[config.mk]
export PLATFORM = asap7
export DESIGN_NAME = lab1_g29_vec_seq
export DESIGN_NICKNAME = d
export VERILOG_FILES = /design/src/rtl/lab1_g29_vec_seq.sv
export SDC_FILE = /design/constraint.sdc
export NUM_CORES = 1
export LEC_CHECK = 0
export BUFFER_PORTS_ARGS = -buffer_cell BUFx4_ASAP7_75t_R
export CAP_MARGIN = 0
export CORE_MARGIN = 2
export CORE_UTILIZATION = 26
export CORNER = TC
export DETAILED_ROUTE_END_ITERATION = 10
export PLACE_DENSITY_LB_ADDON = 0.15
export SLEW_MARGIN = 30
export SYNTH_ARGS = -nofsm -noshare
export SYNTH_HDL_FRONTEND = slang
export SYNTH_SLANG_ARGS = --single-unit
[constraint.sdc]
# times in ps, capacitances in fF
create_clock -name clk -period 370 [get_ports clk]
set_input_delay 37 -clock clk [delete_from_list [all_inputs] [get_ports clk]]
set_output_delay 37 -clock clk [all_outputs]
set_load 0.5 [all_outputs]
[src/rtl/lab1_g29_vec_seq.sv]
// Exhaustive stimulus sequencer for a 4-input combinational stage. It walks vectors 0..15, samples y at
// the end of each hold window, and compares the observed truth table with a latched expected table.
module lab1_g29_vec_seq #(
    parameter int HOLD_CYCLES = 10
) (
    input  logic        clk,
    input  logic        reset,
    input  logic        start,
    input  logic [15:0] exp_table,
    input  logic        y,
    output logic        g,
    output logic        t,
    output logic        u,
    output logic        e,
    output logic [3:0]  idx,
    output logic        busy,
    output logic        done,
    output logic [15:0] tt,
    output logic [4:0]  err_cnt,
    output logic        pass,
    output logic [1:0]  state
);

    typedef enum logic [1:0] {
        IDLE = 2'd0,
        RUN  = 2'd1,
        DONE = 2'd2
    } state_t;

    localparam logic [7:0] HOLD_LAST = 8'(HOLD_CYCLES - 1);

    state_t      state_q, state_d;
    logic [3:0]  idx_q, idx_d;
    logic [7:0]  hold_q, hold_d;
    logic [15:0] tt_q, tt_d;
    logic [15:0] exp_q, exp_d;
    logic [4:0]  err_q, err_d;
    logic        busy_q, busy_d;
    logic        done_q, done_d;
    logic        pass_q, pass_d;

    always_ff @(posedge clk) begin
        if (reset) begin
            state_q <= IDLE;
            idx_q   <= 4'd0;
            hold_q  <= 8'd0;
            tt_q    <= 16'd0;
            exp_q   <= 16'd0;
            err_q   <= 5'd0;
            busy_q  <= 1'b0;
            done_q  <= 1'b0;
            pass_q  <= 1'b0;
        end else begin
            state_q <= state_d;
            idx_q   <= idx_d;
            hold_q  <= hold_d;
            tt_q    <= tt_d;
            exp_q   <= exp_d;
            err_q   <= err_d;
            busy_q  <= busy_d;
            done_q  <= done_d;
            pass_q  <= pass_d;
        end
    end

    always_comb begin
        state_d = state_q;
        idx_d   = idx_q;
        hold_d  = hold_q;
        tt_d    = tt_q;
        exp_d   = exp_q;
        err_d   = err_q;
        busy_d  = busy_q;
        done_d  = done_q;
        pass_d  = pass_q;
        case (state_q)
            IDLE, DONE: begin
                // Restart from DONE behaves exactly like a fresh start from IDLE.
                if (start) begin
                    state_d = RUN;
                    idx_d   = 4'd0;
                    hold_d  = 8'd0;
                    tt_d    = 16'd0;
                    err_d   = 5'd0;
                    exp_d   = exp_table;
                    busy_d  = 1'b1;
                    done_d  = 1'b0;
                    pass_d  = 1'b0;
                end
            end
            RUN: begin
                if (hold_q == HOLD_LAST) begin
                    hold_d      = 8'd0;
                    tt_d[idx_q] = y;
                    if (y != exp_q[idx_q]) begin
                        err_d = err_q + 5'd1;
                    end
                    // Last vector stays on the pins after the sweep ends.
                    if (idx_q == 4'd15) begin
                        state_d = DONE;
                        busy_d  = 1'b0;
                        done_d  = 1'b1;
                        pass_d  = (err_d == 5'd0);
                    end else begin
                        idx_d = idx_q + 4'd1;
                    end
                end else begin
                    hold_d = hold_q + 8'd1;
                end
            end
            default: begin
                state_d = IDLE;
            end
        endcase
    end

    assign g       = idx_q[3];
    assign t       = idx_q[2];
    assign u       = idx_q[1];
    assign e       = idx_q[0];
    assign idx     = idx_q;
    assign busy    = busy_q;
    assign done    = done_q;
    assign tt      = tt_q;
    assign err_cnt = err_q;
    assign pass    = pass_q;
    assign state   = state_q;

endmodule

## Yosys cells after proc, flatten, opt, wreduce, memory -nomap -nowiden

Index checks and enable logic that the tools add are counted.

| storage, ports and cells | value |
|---|---|
| bits in registers | 54 |
| input bits | 20 |
| word-level logic and storage cells | 70 |

| operators by class | value |
|---|---|
| add/sub/neg operators | 3 |
| $lt $le $gt $ge | 2 |
| equality and inequality tests | 9 |
| multiplexer cells | 36 |
| reduce and logical (&&, ||, !) cells | 11 |

Operator list:

| operator | count |
|---|---|
| two-way mux 16 bit | 2 |
| one-hot mux 16 bit (2 select lines) | 1 |
| two-way mux 5 bit | 5 |
| bitwise mux 16 bit | 1 |
| two-way mux 8 bit | 2 |
| one-hot mux 8 bit (2 select lines) | 1 |
| two-way mux 4 bit | 3 |
| two-way mux 1 bit | 10 |
| one-hot mux 5 bit (2 select lines) | 1 |
| adder 8 x 1 -> 8 bit (second input constant) | 1 |
| equality test 8 x 4 -> 1 bit (second input constant) | 1 |
| inequality test 2 bit (second input constant) | 4 |
| one-hot mux 4 bit (2 select lines) | 1 |
| AND reduction 4 bit | 2 |
| two-way mux 2 bit | 3 |
| one-hot mux 1 bit (2 select lines) | 3 |
| AND reduction 3 bit | 2 |
| adder 5 x 1 -> 5 bit (second input constant) | 1 |
| logical NOT 5 bit | 1 |
| < comparator 4 x 5 -> 1 bit (second input constant) | 1 |
| adder 4 x 1 -> 4 bit (second input constant) | 1 |
| binary-select mux 1 bit (select 4 bit) | 1 |
| demux 1 bit (select 4 bit) | 1 |
| equality test 4 bit (second input constant) | 1 |
| other kinds (10) | 11 |

## Logic depth before layout (Yosys ltp)

Gate-level depths: netlist of run 1.

| depth | value |
|---|---|
| word-level depth | 10 |
| depth in mapped cells | 10 |
| gate-level depth less buffers | 8 |

## Worst setup path before layout of run 1

OpenSTA, ideal clock, no wires.

| timing | value |
|---|---|
| path kind | flip-flop to flip-flop |
| start | register hold_q[0] |
| end | register pass_q (netlist: pass) |
| arrival time | 316.7 ps |
| data required time | 350.1 ps |
| path slack | 33.4 ps |
| cell stages (with the launch flop) | 8 |
| buffers on the path | 0 |
| period minus slack after synthesis | 336.6 ps |
| cell sequence | DFFHQNx1 -> INVx1 -> AND4x1 -> AND5x1 -> AND5x1 -> AND4x1 -> AND5x1 -> OA31x2 |

| between the ends | value |
|---|---|
| word-level cells in the longest chain between the ends | 3 |

Ends and longest elaborated chain:

| item | line | text |
|---|---|---|
| start: declaration | 34 | `logic [7:0] hold_q, hold_d;` |
| start signal: assignment | 56 | `hold_q <= hold_d;` |
| equality test 8 x 4 -> 1 bit | 92 | `if (hold_q == HOLD_LAST) begin` |
| inequality test 2 bit (no source line) | -- |  |
| AND reduction 4 bit (no source line) | -- |  |
| end signal: assignment | 62 | `pass_q <= pass_d;` |
| end: declaration | 40 | `logic pass_q, pass_d;` |

No other way between the ends.
A chain may end at the register's enable or synchronous reset.

## Final worst setup path of run 1

| timing | value |
|---|---|
| start | register idx_q[1] (netlist: idx[1]) |
| end | register err_q[3] (netlist: err_cnt[3]) |

| between the ends | value |
|---|---|
| word-level cells in the longest chain between the ends | 8 |

Ends and longest elaborated chain:

| item | line | text |
|---|---|---|
| start: declaration | 33 | `logic [3:0] idx_q, idx_d;` |
| start signal: assignment | 55 | `idx_q <= idx_d;` |
| binary-select mux 1 bit (select 4 bit) | 95 | `if (y != exp_q[idx_q]) begin` |
| two-way mux 1 bit (implied by the code) | 95 |  |
| inequality test 1 bit | 95 |  |
| two-way mux 5 bit | 95 |  |
| two-way mux 5 bit | 92 |  |
| two-way mux 5 bit | 76 | `case (state_q)` |
| two-way mux 5 bit | 92 |  |
| one-hot mux 5 bit (2 select lines) | 76 |  |
| end signal: assignment | 59 | `err_q <= err_d;` |
| end: declaration | 37 | `logic [4:0] err_q, err_d;` |

No other way between the ends. The select of a mux whose other input is x is not followed.

==> results.env, run 1 <==
SETUP-TNS-FINAL_PS=0
POWER.STATIC_LEAKAGE_nW=49.21
CTS_TREE='done'
FINAL_LAYOUT_SIZE_SUFFIX_GT1_SHARE_PCT=37.47
SLOWEST_DELAY_PS=70
MOSTFREQUENTLAYOUTCELLS='BUFx4 (58), DFFHQNx1 (54), NAND2x1 (41)'
CTS.CLK_SLEW.WORST_PATHS_PS=31
NETLIST_AREA_PRE_PLACE_UM2=42.22
CP-START-KIND='flop'
CTS_SINKS=54
DRT-PASS1-ITER-COUNT=3
STDCELL_AREA_UM2=50.08
VDD_IR_DROP_MAX_V=0.002754
POSTROUTEWIRELENGTH_UM=1029
M4_WIRELENGTH_UM=88
YOSYSSEQAREASHARE_PCT=37.29
YS_FF_LATCH=54
ENDPOINT_KIND='flop'
DETAILROUTE.VIA_COUNT=3051
TRACK_USAGE_PCT=4.443
GRT_FIRST_PASS_WIRELENGTH_UM=1583
LAYOUT.CELLS.MOST_COMMON='BUFx4'
HOLD_PATH_CLASS='in -> reg'
CELLPOWERDENSITY_nW_PER_UM2=6598
SLEW_VIOLS_FINAL=0
POST-DP-HPWL_UM=777
SYNTH_WARNINGS=1
GRT_START_MAX_NET_PINS=35
CRITPATHMAXFANOUT=13
STATUS='finished clean'
OVERFLOW=0
TIMING_HOLD_VIOLATIONS_FINAL=0
LEADING_POST_SYNTHESIS_CELLS_BY_CELL_AREA='DFFHQNx1 (37%), NAND2x1 (8.5%), OA21x2 (5.6%), AND3x1 (5.4%), AOI211x1 (5.4%)'
GPL.FINAL_WEIGHTED_CONGESTION=0.5446
FIRST_GLOBAL_VIAS=2880
HTREEDEPTH=2
DRV_CAP=0
CTS_ROOT_BUF='BUFx4'
TIMING.CRITICAL_PATH.MODE_CELL='OR4x1'
M3_WIRELENGTH_UM=464
SLOWEST_STAGE_CELL_CRIT_PATH='DFFHQNx1'
TIMING.FMAX_MHz=2781
DRTITER0DRC=68
DETAIL_ROUTE.WL_PER_CELL_UM=2.185
SYNTHDOMINANTCELLAREASHARE_PCT=37.29
ARRIVAL_PS=407
SETUP_VIOL=0
ANTENNA-DIODE-COUNT=0
WL_M2_UM=443
CLKLATENCYLATEPIN_PS=62
FLOORPLAN.ROWS=46
DIE_AREA_UM2=280.3
SYNTH_FLOP_CELL='DFFHQNx1'
RSZ_0062_RAISED_AFTER_GLOBAL_ROUTING='false'
SYNTH.DISTINCT_CELLS=32
LAYOUT.FILLER_CELLS=784
SYNTHDOMINANTAREACELLTYPE='DFFHQNx1'
FINAL_UTIL_PCT=31.78
CRITICAL_PATH_REQUIRED_PS=418
POSTSYNTHAREAPERCELL_UM2=0.1268
SKEW_PS=4.272
DP.CELLS=463
POST_SYNTH_INST_COUNT=333
ANTENNA_VIOLATING_NETS_POST_ROUTE=0
FIN_NETS=398
ROUTED_VIA_DENSITY=6.478
DIE_H_UM=16.74
CTSHOLDBUFFERS=0
INSERTED_CLOCK_BUFFERS=5
POST_LAYOUT_NONFILLER_INSTANCES=471
WORST_SLEW_PIN_SLEW_PS=109.6
PERIOD_SHARE_PCT=97.18
CTS_BUFFER_DEPTH=2
SYN_TO_FINAL_GROWTH_PCT=18.61
TOPROUTINGLAYERUSED='M5'
PATH_CLASS='reg -> reg'
INITIAL_CORE_UTIL_PCT=26.79
CRITICAL_PATH_CELL_BY_CELL='BUFx4f > NAND2x1 > AO33x2 > OR4x1 > AND4x1 > OR3x1 > OR4x1 > OAI21x1'
SLEW_HEADROOM_PCT=65.74
ROUTE.DETAILED.DRC=0
TOP_LEVEL_PORTS=54
INPUT_OUTPUT_BUFFERS=53
DESIGN.CORE.AREA_UM2=157.6
SYNTH_FP_NETS=353
PLACE_AREA_UM2=48.96
POST-ROUTE-MIN-PERIOD_PS=359.6
DIEWIDTH_UM=16.74
ASYNC_RESET_FF_SHARE_PCT=0
[worst paths after layout]
| check | start | endpoint | slack [ps] | depth (start not counted) |
|---|---|---|---|---|
| max | idx[1]$_SDFFE_PP0P_ | err_cnt[3]$_SDFFE_PP0P_ | 10 | 8 |
| min | reset | err_cnt[1]$_SDFFE_PP0P_ | 3 | 2 |
| max reg2reg | idx[1]$_SDFFE_PP0P_ | err_cnt[3]$_SDFFE_PP0P_ | 10 | 8 |
| min reg2reg | err_cnt[3]$_SDFFE_PP0P_ | err_cnt[3]$_SDFFE_PP0P_ | 62 | 1 |
[layer usage]
metal	vias to the layer above	track usage [%]
M4	29	2.289
M5	0	1.488
M3	149	8.192
M1	1236	-
M6	0	0
M2	1637	9.780
M7	-	0
[layout make-up]
class                   instances  area [um2]  share of cell area (%)
inverters                      40       1.968                   3.930
flip-flops and latches         54       15.75                   31.44
multi-input cells             213       22.13                   44.19
repair buffers                 64       6.459                   12.90
well taps                      92       2.683                   5.357
clock inverters                 1     0.07290                  0.1456
clock buffers                   7       1.021                   2.038
[power breakdown]
part           internal [W]  switching (W)
Combinational     0.0000169      0.0000188
Clock             0.0000553      0.0000579
Sequential         0.000177     0.00000446
Total              0.000249      0.0000811
[worst max-delay path, delay by kind of cell (launching register included)]
kind            cells  cell delay [ps]
compound gates      2               53
simple gates        5              180
buf+inv             1               37
flops               1               70
[cell usage after synthesis (7+ instances only)]
master / count
DFFHQNx1: 54
OA21x2: 23
OA211x2: 19
BUFx2: 21
AOI211x1: 13
AND3x1: 26
NOR2x1: 11
NAND2x1: 41
OR3x1: 14
AO21x1: 8
INVx1: 36
AOI21x1: 7
AND2x2: 14
[kinds of logic after synthesis]
family,synth area share [%]
and+or+nand+nor,26.42
buffers and inverters,10.29
DFF,37.29
xor gates and xnor gates,0.7942
AOI/OAI and AO/OA,25.21
[registers in the layout, summed over array words and instances (netlist names), 2 cells and up]
signal   flops
hold_q       8
tt          16
err_cnt      5
state        2
idx          4
exp_q       16
[what timing repair did]
action | in CTS | in global routing
gates resized for setup | 0 | 1
setup endpoints to repair | 0 | 1
endpoints found under the hold margin | 0 | 0
setup buffers | 0 | 0
[stage by stage]
stage | hold WS [ps] | setup WS (ps) | power, W
after global routing | 1.147 | 0.9140 | 0.0003392
after detailed placement | 62.30 | 11.56 | 0.0002251
after floorplan | 56.40 | 33.40 | 0.0002162
after CTS | 0.5914 | 10.71 | 0.0003337
final | 2.696 | 10.42 | 0.0003304
after global placement | 61.94 | 15.56 | 0.0002252
Note: power is estimated with default switching activity, not from simulation.
==> run 2: changes to the inputs <==
--- a/config.mk
+++ b/config.mk
@@ -12,6 +12,7 @@
 export CORNER = TC
 export DETAILED_ROUTE_END_ITERATION = 10
 export PLACE_DENSITY_LB_ADDON = 0.15
+export REMOVE_ABC_BUFFERS = 1
 export SLEW_MARGIN = 30
 export SYNTH_ARGS = -nofsm -noshare
 export SYNTH_HDL_FRONTEND = slang
==> run 2 against run 1 <==
  * Worst setup slack improved by 4.6 ps
  * Final cell count is 0.42% higher
  * Hold slack gained 7.9 ps
  * Via count fell by 1.2%
  * Register-to-register slack better by 5 ps
  * Sequential power about the same
  * Count of clock-buffer cells in the layout unchanged
  * Wire length decreased by 5.2%
  * Global-route usage is 0.081 points lower
==> results.env, run 2 (synthesized netlist as in run 1, its figures left out) <==
CRITICAL_PATH_CELL_BY_CELL='INVx8 > AND2x2 > AO33x2 > OR4x1 > AND4x1 > OR3x1 > OR4x1 > OAI21x1'
RSZ_0062_RAISED_AFTER_GLOBAL_ROUTING='false'
VDD_IR_DROP_MAX_V=0.001867
STATUS='finished clean'
TRACK_USAGE_PCT=4.362
CTS_POST_SETUP_BUFFERS_INSERTED=0
DETAILROUTE.VIA_COUNT=3015
GRT_START_MAX_NET_PINS=22
CLKLATENCYLATEPIN_PS=62
HTREEDEPTH=2
POST-DP-HPWL_UM=744.8
CTS_ROOT_BUF='BUFx4'
RR_WORST_DEPTH=8
SYN_TO_FINAL_GROWTH_PCT=18.20
CTSRESIZECOUNT=0
GRT_FIRST_PASS_WIRELENGTH_UM=1566
INSERTED_CLOCK_BUFFERS=5
CTS_BUFFER_DEPTH=2
ARRIVAL_PS=402
CP-START-KIND='flop'
DIE_AREA_UM2=280.3
TOP_LEVEL_PORTS=54
M3_WIRELENGTH_UM=426
ENDPOINT_KIND='flop'
SLOWEST_DELAY_PS=90
CTS.CLK_SLEW.WORST_PATHS_PS=32
DRTITER0DRC=75
POST_LAYOUT_NONFILLER_INSTANCES=473
DRT-PASS1-ITER-COUNT=3
WL_M2_UM=442
DESIGN.CORE.AREA_UM2=157.6
DP.CELLS=464
POSTROUTEWIRELENGTH_UM=976
CTS_TREE='done'
TIMING_HOLD_VIOLATIONS_FINAL=0
GPL.FINAL_WEIGHTED_CONGESTION=0.5363
POSTLAYOUTSETUPSLACKWORST_PS=15.04
OVERFLOW=0
SLOWEST_STAGE_CELL_CRIT_PATH='DFFHQNx1'
DIEWIDTH_UM=16.74
DETAIL_ROUTE.WL_PER_CELL_UM=2.063
DRV_CAP=0
SETUP_VIOL=0
ANTENNA_VIOLATING_NETS_POST_ROUTE=0
CTSHOLDBUFFERS=1
POWER.STATIC_LEAKAGE_nW=48.49
LAYOUT.CELLS.MOST_COMMON='BUFx4'
INITIAL_CORE_UTIL_PCT=26.79
ANTENNA-DIODE-COUNT=0
PERIOD_SHARE_PCT=95.93
M4_WIRELENGTH_UM=72
HOLD-PATH-CELL-COUNT=2
PATH_CLASS='reg -> reg'
CTS_SINKS=54
POST-ROUTE-MIN-PERIOD_PS=355.0
CRITICAL_PATH_REQUIRED_PS=417
FLOORPLAN.ROWS=46
WORST_SLEW_PIN_SLEW_PS=131.9
INPUT_OUTPUT_BUFFERS=53
SLEW_HEADROOM_PCT=58.77
FIRST_GLOBAL_VIAS=2922
ROUTE.DETAILED.DRC=0
CRITPATHMAXFANOUT=8
FIN_NETS=400
CELLPOWERDENSITY_nW_PER_UM2=6262
SKEW_PS=4.586
SLEW_VIOLS_FINAL=0
SMALLEST_HOLD_SLACK_PS=10.58
TIMING.FMAX_MHz=2817
MOSTFREQUENTLAYOUTCELLS='BUFx4 (58), DFFHQNx1 (54), NAND2x1 (41)'
ROUTED_VIA_DENSITY=6.374
DIE_H_UM=16.74
HOLD_PATH_CLASS='in -> reg'
TIMING.CRITICAL_PATH.MODE_CELL='OR4x1'
SETUP_SLACK_AT_PLACEMENT_PS=20.48
FINAL_LAYOUT_SIZE_SUFFIX_GT1_SHARE_PCT=37.80
## run 2: cell count changes in the layout (fill, tap and decap cells not counted)
| cell | delta |
|---|---|
| BUFx3 | +3 |
| BUFx24 | -1 |
| INVx5 | +1 |
| INVx3 | -1 |
| BUFx6f | -1 |
| BUFx4f | +1 |
## run 2: power by group
part | leakage, nW | switching (W) | internal, W
Combinational | 35.5 | 0.0000190 | 0.0000178
Sequential | 12.0 | 0.00000413 | 0.000177
Clock | 0.998 | 0.0000582 | 0.0000363
## run 2: per-layer routing
layer / track usage (%) / vias up / share of wire [%]
M1: - / 1240 / -
M2: 10.14 / 1643 / 45
M3: 7.746 / 102 / 44
M4: 2.081 / 30 / 7.4
M5: 1.402 / 0 / 3.5
M6: 0 / 0 / 0
M7: 0 / - / 0
## run 2: cell type report
class                   count  area [um2]
clock buffers               7      0.7436
clock inverters             1      0.1021
fillers                   787       107.7
inverters                  40       1.968
multi-input cells         213       22.13
flip-flops and latches     54       15.75
well taps                  92       2.683
repair buffers             66       6.532
## run 2: worst paths after layout
kind | startpoint | slack, ps | end
setup / recovery | idx[2]$_SDFFE_PP0P_ | 15 | err_cnt[3]$_SDFFE_PP0P_
hold reg to reg | err_cnt[3]$_SDFFE_PP0P_ | 61 | err_cnt[3]$_SDFFE_PP0P_
hold / removal | exp_table[8] | 11 | exp_q[8]$_SDFFE_PP0P_
setup reg to reg | idx[2]$_SDFFE_PP0P_ | 15 | err_cnt[3]$_SDFFE_PP0P_
## run 2: worst max-delay path, delay by kind of cell, from the launching register on
kind	cells	cell delay (ps)
compound gates	2	51
buf+inv	1	17
simple gates	5	179
flops	1	90
## run 2: metrics by stage
| stage | area (um2) | power [W] | TNS, ps | util [%] |
|---|---|---|---|---|
| after floorplan | 39.85 | 0.0002123 | -34.06 | - |
| after global placement | 48.99 | 0.0002260 | 0 | 31.08 |
| after detailed placement | 48.99 | 0.0002259 | 0 | 31.08 |
| after CTS | 49.91 | 0.0003161 | 0 | 31.67 |
| after global routing | 49.91 | 0.0003230 | 0 | 31.67 |
| final | 49.91 | 0.0003125 | 0 | 31.67 |
==> run 3: changes to the inputs <==
--- a/config.mk
+++ b/config.mk
@@ -5,13 +5,14 @@
 export SDC_FILE = /design/constraint.sdc
 export NUM_CORES = 1
 export LEC_CHECK = 0
+export ABC_AREA = 1
 export BUFFER_PORTS_ARGS = -buffer_cell BUFx4_ASAP7_75t_R
 export CAP_MARGIN = 0
 export CORE_MARGIN = 2
 export CORE_UTILIZATION = 26
 export CORNER = TC
 export DETAILED_ROUTE_END_ITERATION = 10
-export PLACE_DENSITY_LB_ADDON = 0.15
+export PLACE_DENSITY = 0.56
 export REMOVE_ABC_BUFFERS = 1
 export SLEW_MARGIN = 30
 export SYNTH_ARGS = -nofsm -noshare
==> run 3 against run 2 <==
  * Die area rose by 14%
  * Sequential share of layout area fell by 4.7 points
  * Register-to-register slack improved by 3 ps
  * Total power rose by 13%
  * Cell area rose by 17%
  * Flip-flop and latch count did not move
  * Combinational power rose by 85%
  * Hold slack got worse by 7.3 ps
  * Count of clock-buffer cells in the layout fell by 1
  * Largest cell class unchanged
==> results.env, run 3 <==
INSERTED_CLOCK_BUFFERS=5
CP-START-KIND='flop'
HOLD_PATH_CLASS='in -> reg'
PATH_CLASS='reg -> reg'
STATUS='finished clean'
GRT.BUSIEST_LAYER='M2'
SYNTHDOMINANTCELLAREASHARE_PCT=31.29
GRT_FIRST_PASS_WIRELENGTH_UM=1723
POWER.STATIC_LEAKAGE_nW=56.31
POST_SYNTH_INST_COUNT=424
DRT-PASS1-ITER-COUNT=4
DRV_CAP=0
DESIGN.CORE.AREA_UM2=186.6
DETAIL_ROUTE.WL_PER_CELL_UM=1.866
VDD_IR_DROP_MAX_V=0.001606
HOLD-PATH-CELL-COUNT=2
RSZ_0062_RAISED_AFTER_GLOBAL_ROUTING='false'
TRACK_USAGE_PCT=4.129
INITIAL_CORE_UTIL_PCT=26.97
WORST_SLEW_PIN_SLEW_PS=107.3
YS_FF_LATCH=54
GPL.FINAL_WEIGHTED_CONGESTION=0.5525
SLOWEST_STAGE_CELL_CRIT_PATH='DFFHQNx1'
SKEW_PS=4.499
SLOWEST_DELAY_PS=90
YOSYSSEQAREASHARE_PCT=31.29
DP.CELLS=562
POST-SYNTH-TOP-COUNT-CELL='INVx1'
FLOORPLAN.ROWS=50
ANTENNA_VIOLATING_NETS_POST_ROUTE=0
ROUTED_VIA_DENSITY=6.076
SYNTH_WARNINGS=1
FIRST_GLOBAL_VIAS=3264
CRITICAL_PATH_REQUIRED_PS=422
GRT_UTIL_M3_PCT=7.237
POSTLAYOUTSETUPSLACKWORST_PS=17.98
SYNTH.DISTINCT_CELLS=33
R2R_START='idx[3]$_SDFFE_PP0P_'
SETUP_VIOL=0
RR_WORST_DEPTH=12
SETUP_SLACK_AT_PLACEMENT_PS=18.36
SYNTHDOMINANTAREACELLTYPE='DFFHQNx1'
TIMING.HOLD.WORST.START='exp_table[15]'
DIE_AREA_UM2=320.9
POST_LAYOUT_NONFILLER_INSTANCES=582
TIMING_HOLD_VIOLATIONS_FINAL=0
POST_SYNTH_MOST_FREQUENT_CELLS='INVx1 (70), DFFHQNx1 (54), OA21x2 (48)'
TIMING.FMAX_MHz=2841
DIE_H_UM=17.91
WORSTHOLDENDPOINT='exp_q[15]$_SDFFE_PP0P_'
CRITICAL_PATH_CELL_BY_CELL='INVx6 > NOR2x1 > INVx1 > AOI21x1 > NOR2x1 > NAND3x2 > NAND2x2 > NOR2x1 > AOI21x1 > NOR2x2 > NOR2x1 > OA21x2'
TIMING.CRITICAL_PATH.MODE_CELL='NOR2x1'
HTREEDEPTH=2
CRITPATHMAXFANOUT=9
ANTENNA-DIODE-COUNT=0
LAYOUT.CELLS.MOST_COMMON='INVx1'
FINAL_LAYOUT_SIZE_SUFFIX_GT1_SHARE_PCT=37.97
ARRIVAL_PS=404
CTS_TREE='done'
SMALLEST_HOLD_SLACK_PS=3.261
CELLPOWERDENSITY_nW_PER_UM2=6014
ASYNC_RESET_FF_SHARE_PCT=0
FIN_NETS=501
DIEWIDTH_UM=17.91
LEADING_POST_SYNTHESIS_CELLS_BY_CELL_AREA='DFFHQNx1 (31%), OA21x2 (9.7%), AOI21x1 (6.5%), INVx1 (6.1%), NAND2x1 (5.0%)'
OVERFLOW=0
GRT_START_MAX_NET_PINS=35
SETUP_SLACK_ON_THE_WORST_FLOP_TO_FLOP_PATH_PS=18
GRT.M4_USAGE_PCT=1.640
NETLIST_AREA_PRE_PLACE_UM2=50.33
POST-ROUTE-MIN-PERIOD_PS=352.0
POST-DP-HPWL_UM=854.9
POSTROUTEWIRELENGTH_UM=1086
TOTAL_CHIP_POWER_W=0.0003527
CTS_BUFFER_DEPTH=2
SLEW_HEADROOM_PCT=66.47
GR-USAGE-M2_PCT=10.21
TOP_LEVEL_PORTS=54
PERIOD_SHARE_PCT=95.14
CLKLATENCYLATEPIN_PS=61
ROUTE.DETAILED.DRC=0
MOSTFREQUENTLAYOUTCELLS='INVx1 (70), BUFx4 (58), DFFHQNx1 (54)'
CRIT-REG2REG-CAPTURE='err_cnt[4]$_SDFFE_PP0P_'
CTS_SINKS=54
CTS.CLK_SLEW.WORST_PATHS_PS=32
POSTSYNTHAREAPERCELL_UM2=0.1187
SLEW_VIOLS_FINAL=0
INPUT_OUTPUT_BUFFERS=53
DRTITER0DRC=69
ENDPOINT_KIND='flop'
CTS_ROOT_BUF='BUFx4'
SYNTH_FLOP_CELL='DFFHQNx1'
SETUP-TNS-FINAL_PS=0
DETAILROUTE.VIA_COUNT=3536
SYN_TO_FINAL_GROWTH_PCT=16.51
CTSRESIZECOUNT=0
-- run 3: cell count changes after synthesis, moves of 7 or more --
cell	change
OR3x1	+9
OA211x2	-11
AOI211x1	-13
NOR2x2	+14
INVx1	+34
OAI21x1	+15
AND3x1	-7
OA21x2	+25
AOI21x1	+21
NAND2x1	-12
NOR3x1	+7
NOR2x1	+18
-- run 3: timing repair --
item / CTS / global route
hold endpoints to repair: 0 / 12
hold buffers: 0 / 12
setup buffers: 0 / 0
-- run 3: worst max-delay path by stage --
| stage | cells after the start | endpoint | slack (ps) | from |
|---|---|---|---|---|
| 2_1_floorplan | 11 | err_cnt[4]$_SDFFE_PP0P_ | -76 | idx[0]$_SDFFE_PP0P_ |
| 3_3_place_gp | 12 | err_cnt[4]$_SDFFE_PP0P_ | 24 | idx[3]$_SDFFE_PP0P_ |
| 3_5_place_dp | 12 | err_cnt[4]$_SDFFE_PP0P_ | 18 | idx[3]$_SDFFE_PP0P_ |
| 4_1_cts | 12 | err_cnt[4]$_SDFFE_PP0P_ | 18 | idx[3]$_SDFFE_PP0P_ |
| 5_1_grt | 12 | err_cnt[4]$_SDFFE_PP0P_ | 2 | idx[3]$_SDFFE_PP0P_ |
| 6_report | 12 | err_cnt[4]$_SDFFE_PP0P_ | 18 | idx[3]$_SDFFE_PP0P_ |
-- run 3: report_power, final --
group,leakage (nW),internal (W),switching (W)
Sequential,12.0,0.000179,0.00000579
Clock,1.13,0.0000392,0.0000604
Combinational,43.2,0.0000313,0.0000365
Total,56.3,0.000250,0.000103
-- run 3: cell families after synthesis --
group	Yosys count	share of synthesized area, %
AOI/OAI and AO/OA	117	25.61
xor gates and xnor gates	2	0.6373
buffers and inverters	105	12.78
DFF	54	31.29
and+or+nand+nor	146	29.69
-- run 3: cell type report --
cell class / count / area [um2]
Multi-Input combinational cell: 265 / 28.15
Sequential cell: 54 / 15.75
Timing Repair Buffer: 76 / 7.246
Inverter: 79 / 3.674
Clock inverter: 2 / 0.1895
Clock buffer: 6 / 0.7144
Tap cell: 100 / 2.916
Fill cell: 874 / 128.0
-- run 3: per-layer routing --
metal	routed length [um]	vias up	part of all wire [%]
M1	-	1472	-
M2	498	1892	46
M3	475	144	44
M4	89	28	8.2
M5	22	0	2.0
M6	0	0	0
M7	0	-	0
-- run 3: stage by stage --
stage,area (um2),utilization (%)
floorplan,47.57,-
global placement,56.86,30.47
detailed placement,56.86,30.47
CTS,57.77,30.95
global route,58.64,31.42
finish,58.64,31.42
-- run 3: critical path: cells and delay by family, from the launching register on --
kind / cells / cell delay [ps]
and+or+nand+nor: 7 / 140
DFF: 1 / 90
AOI/OAI and AO/OA: 3 / 55
buffers and inverters: 2 / 52
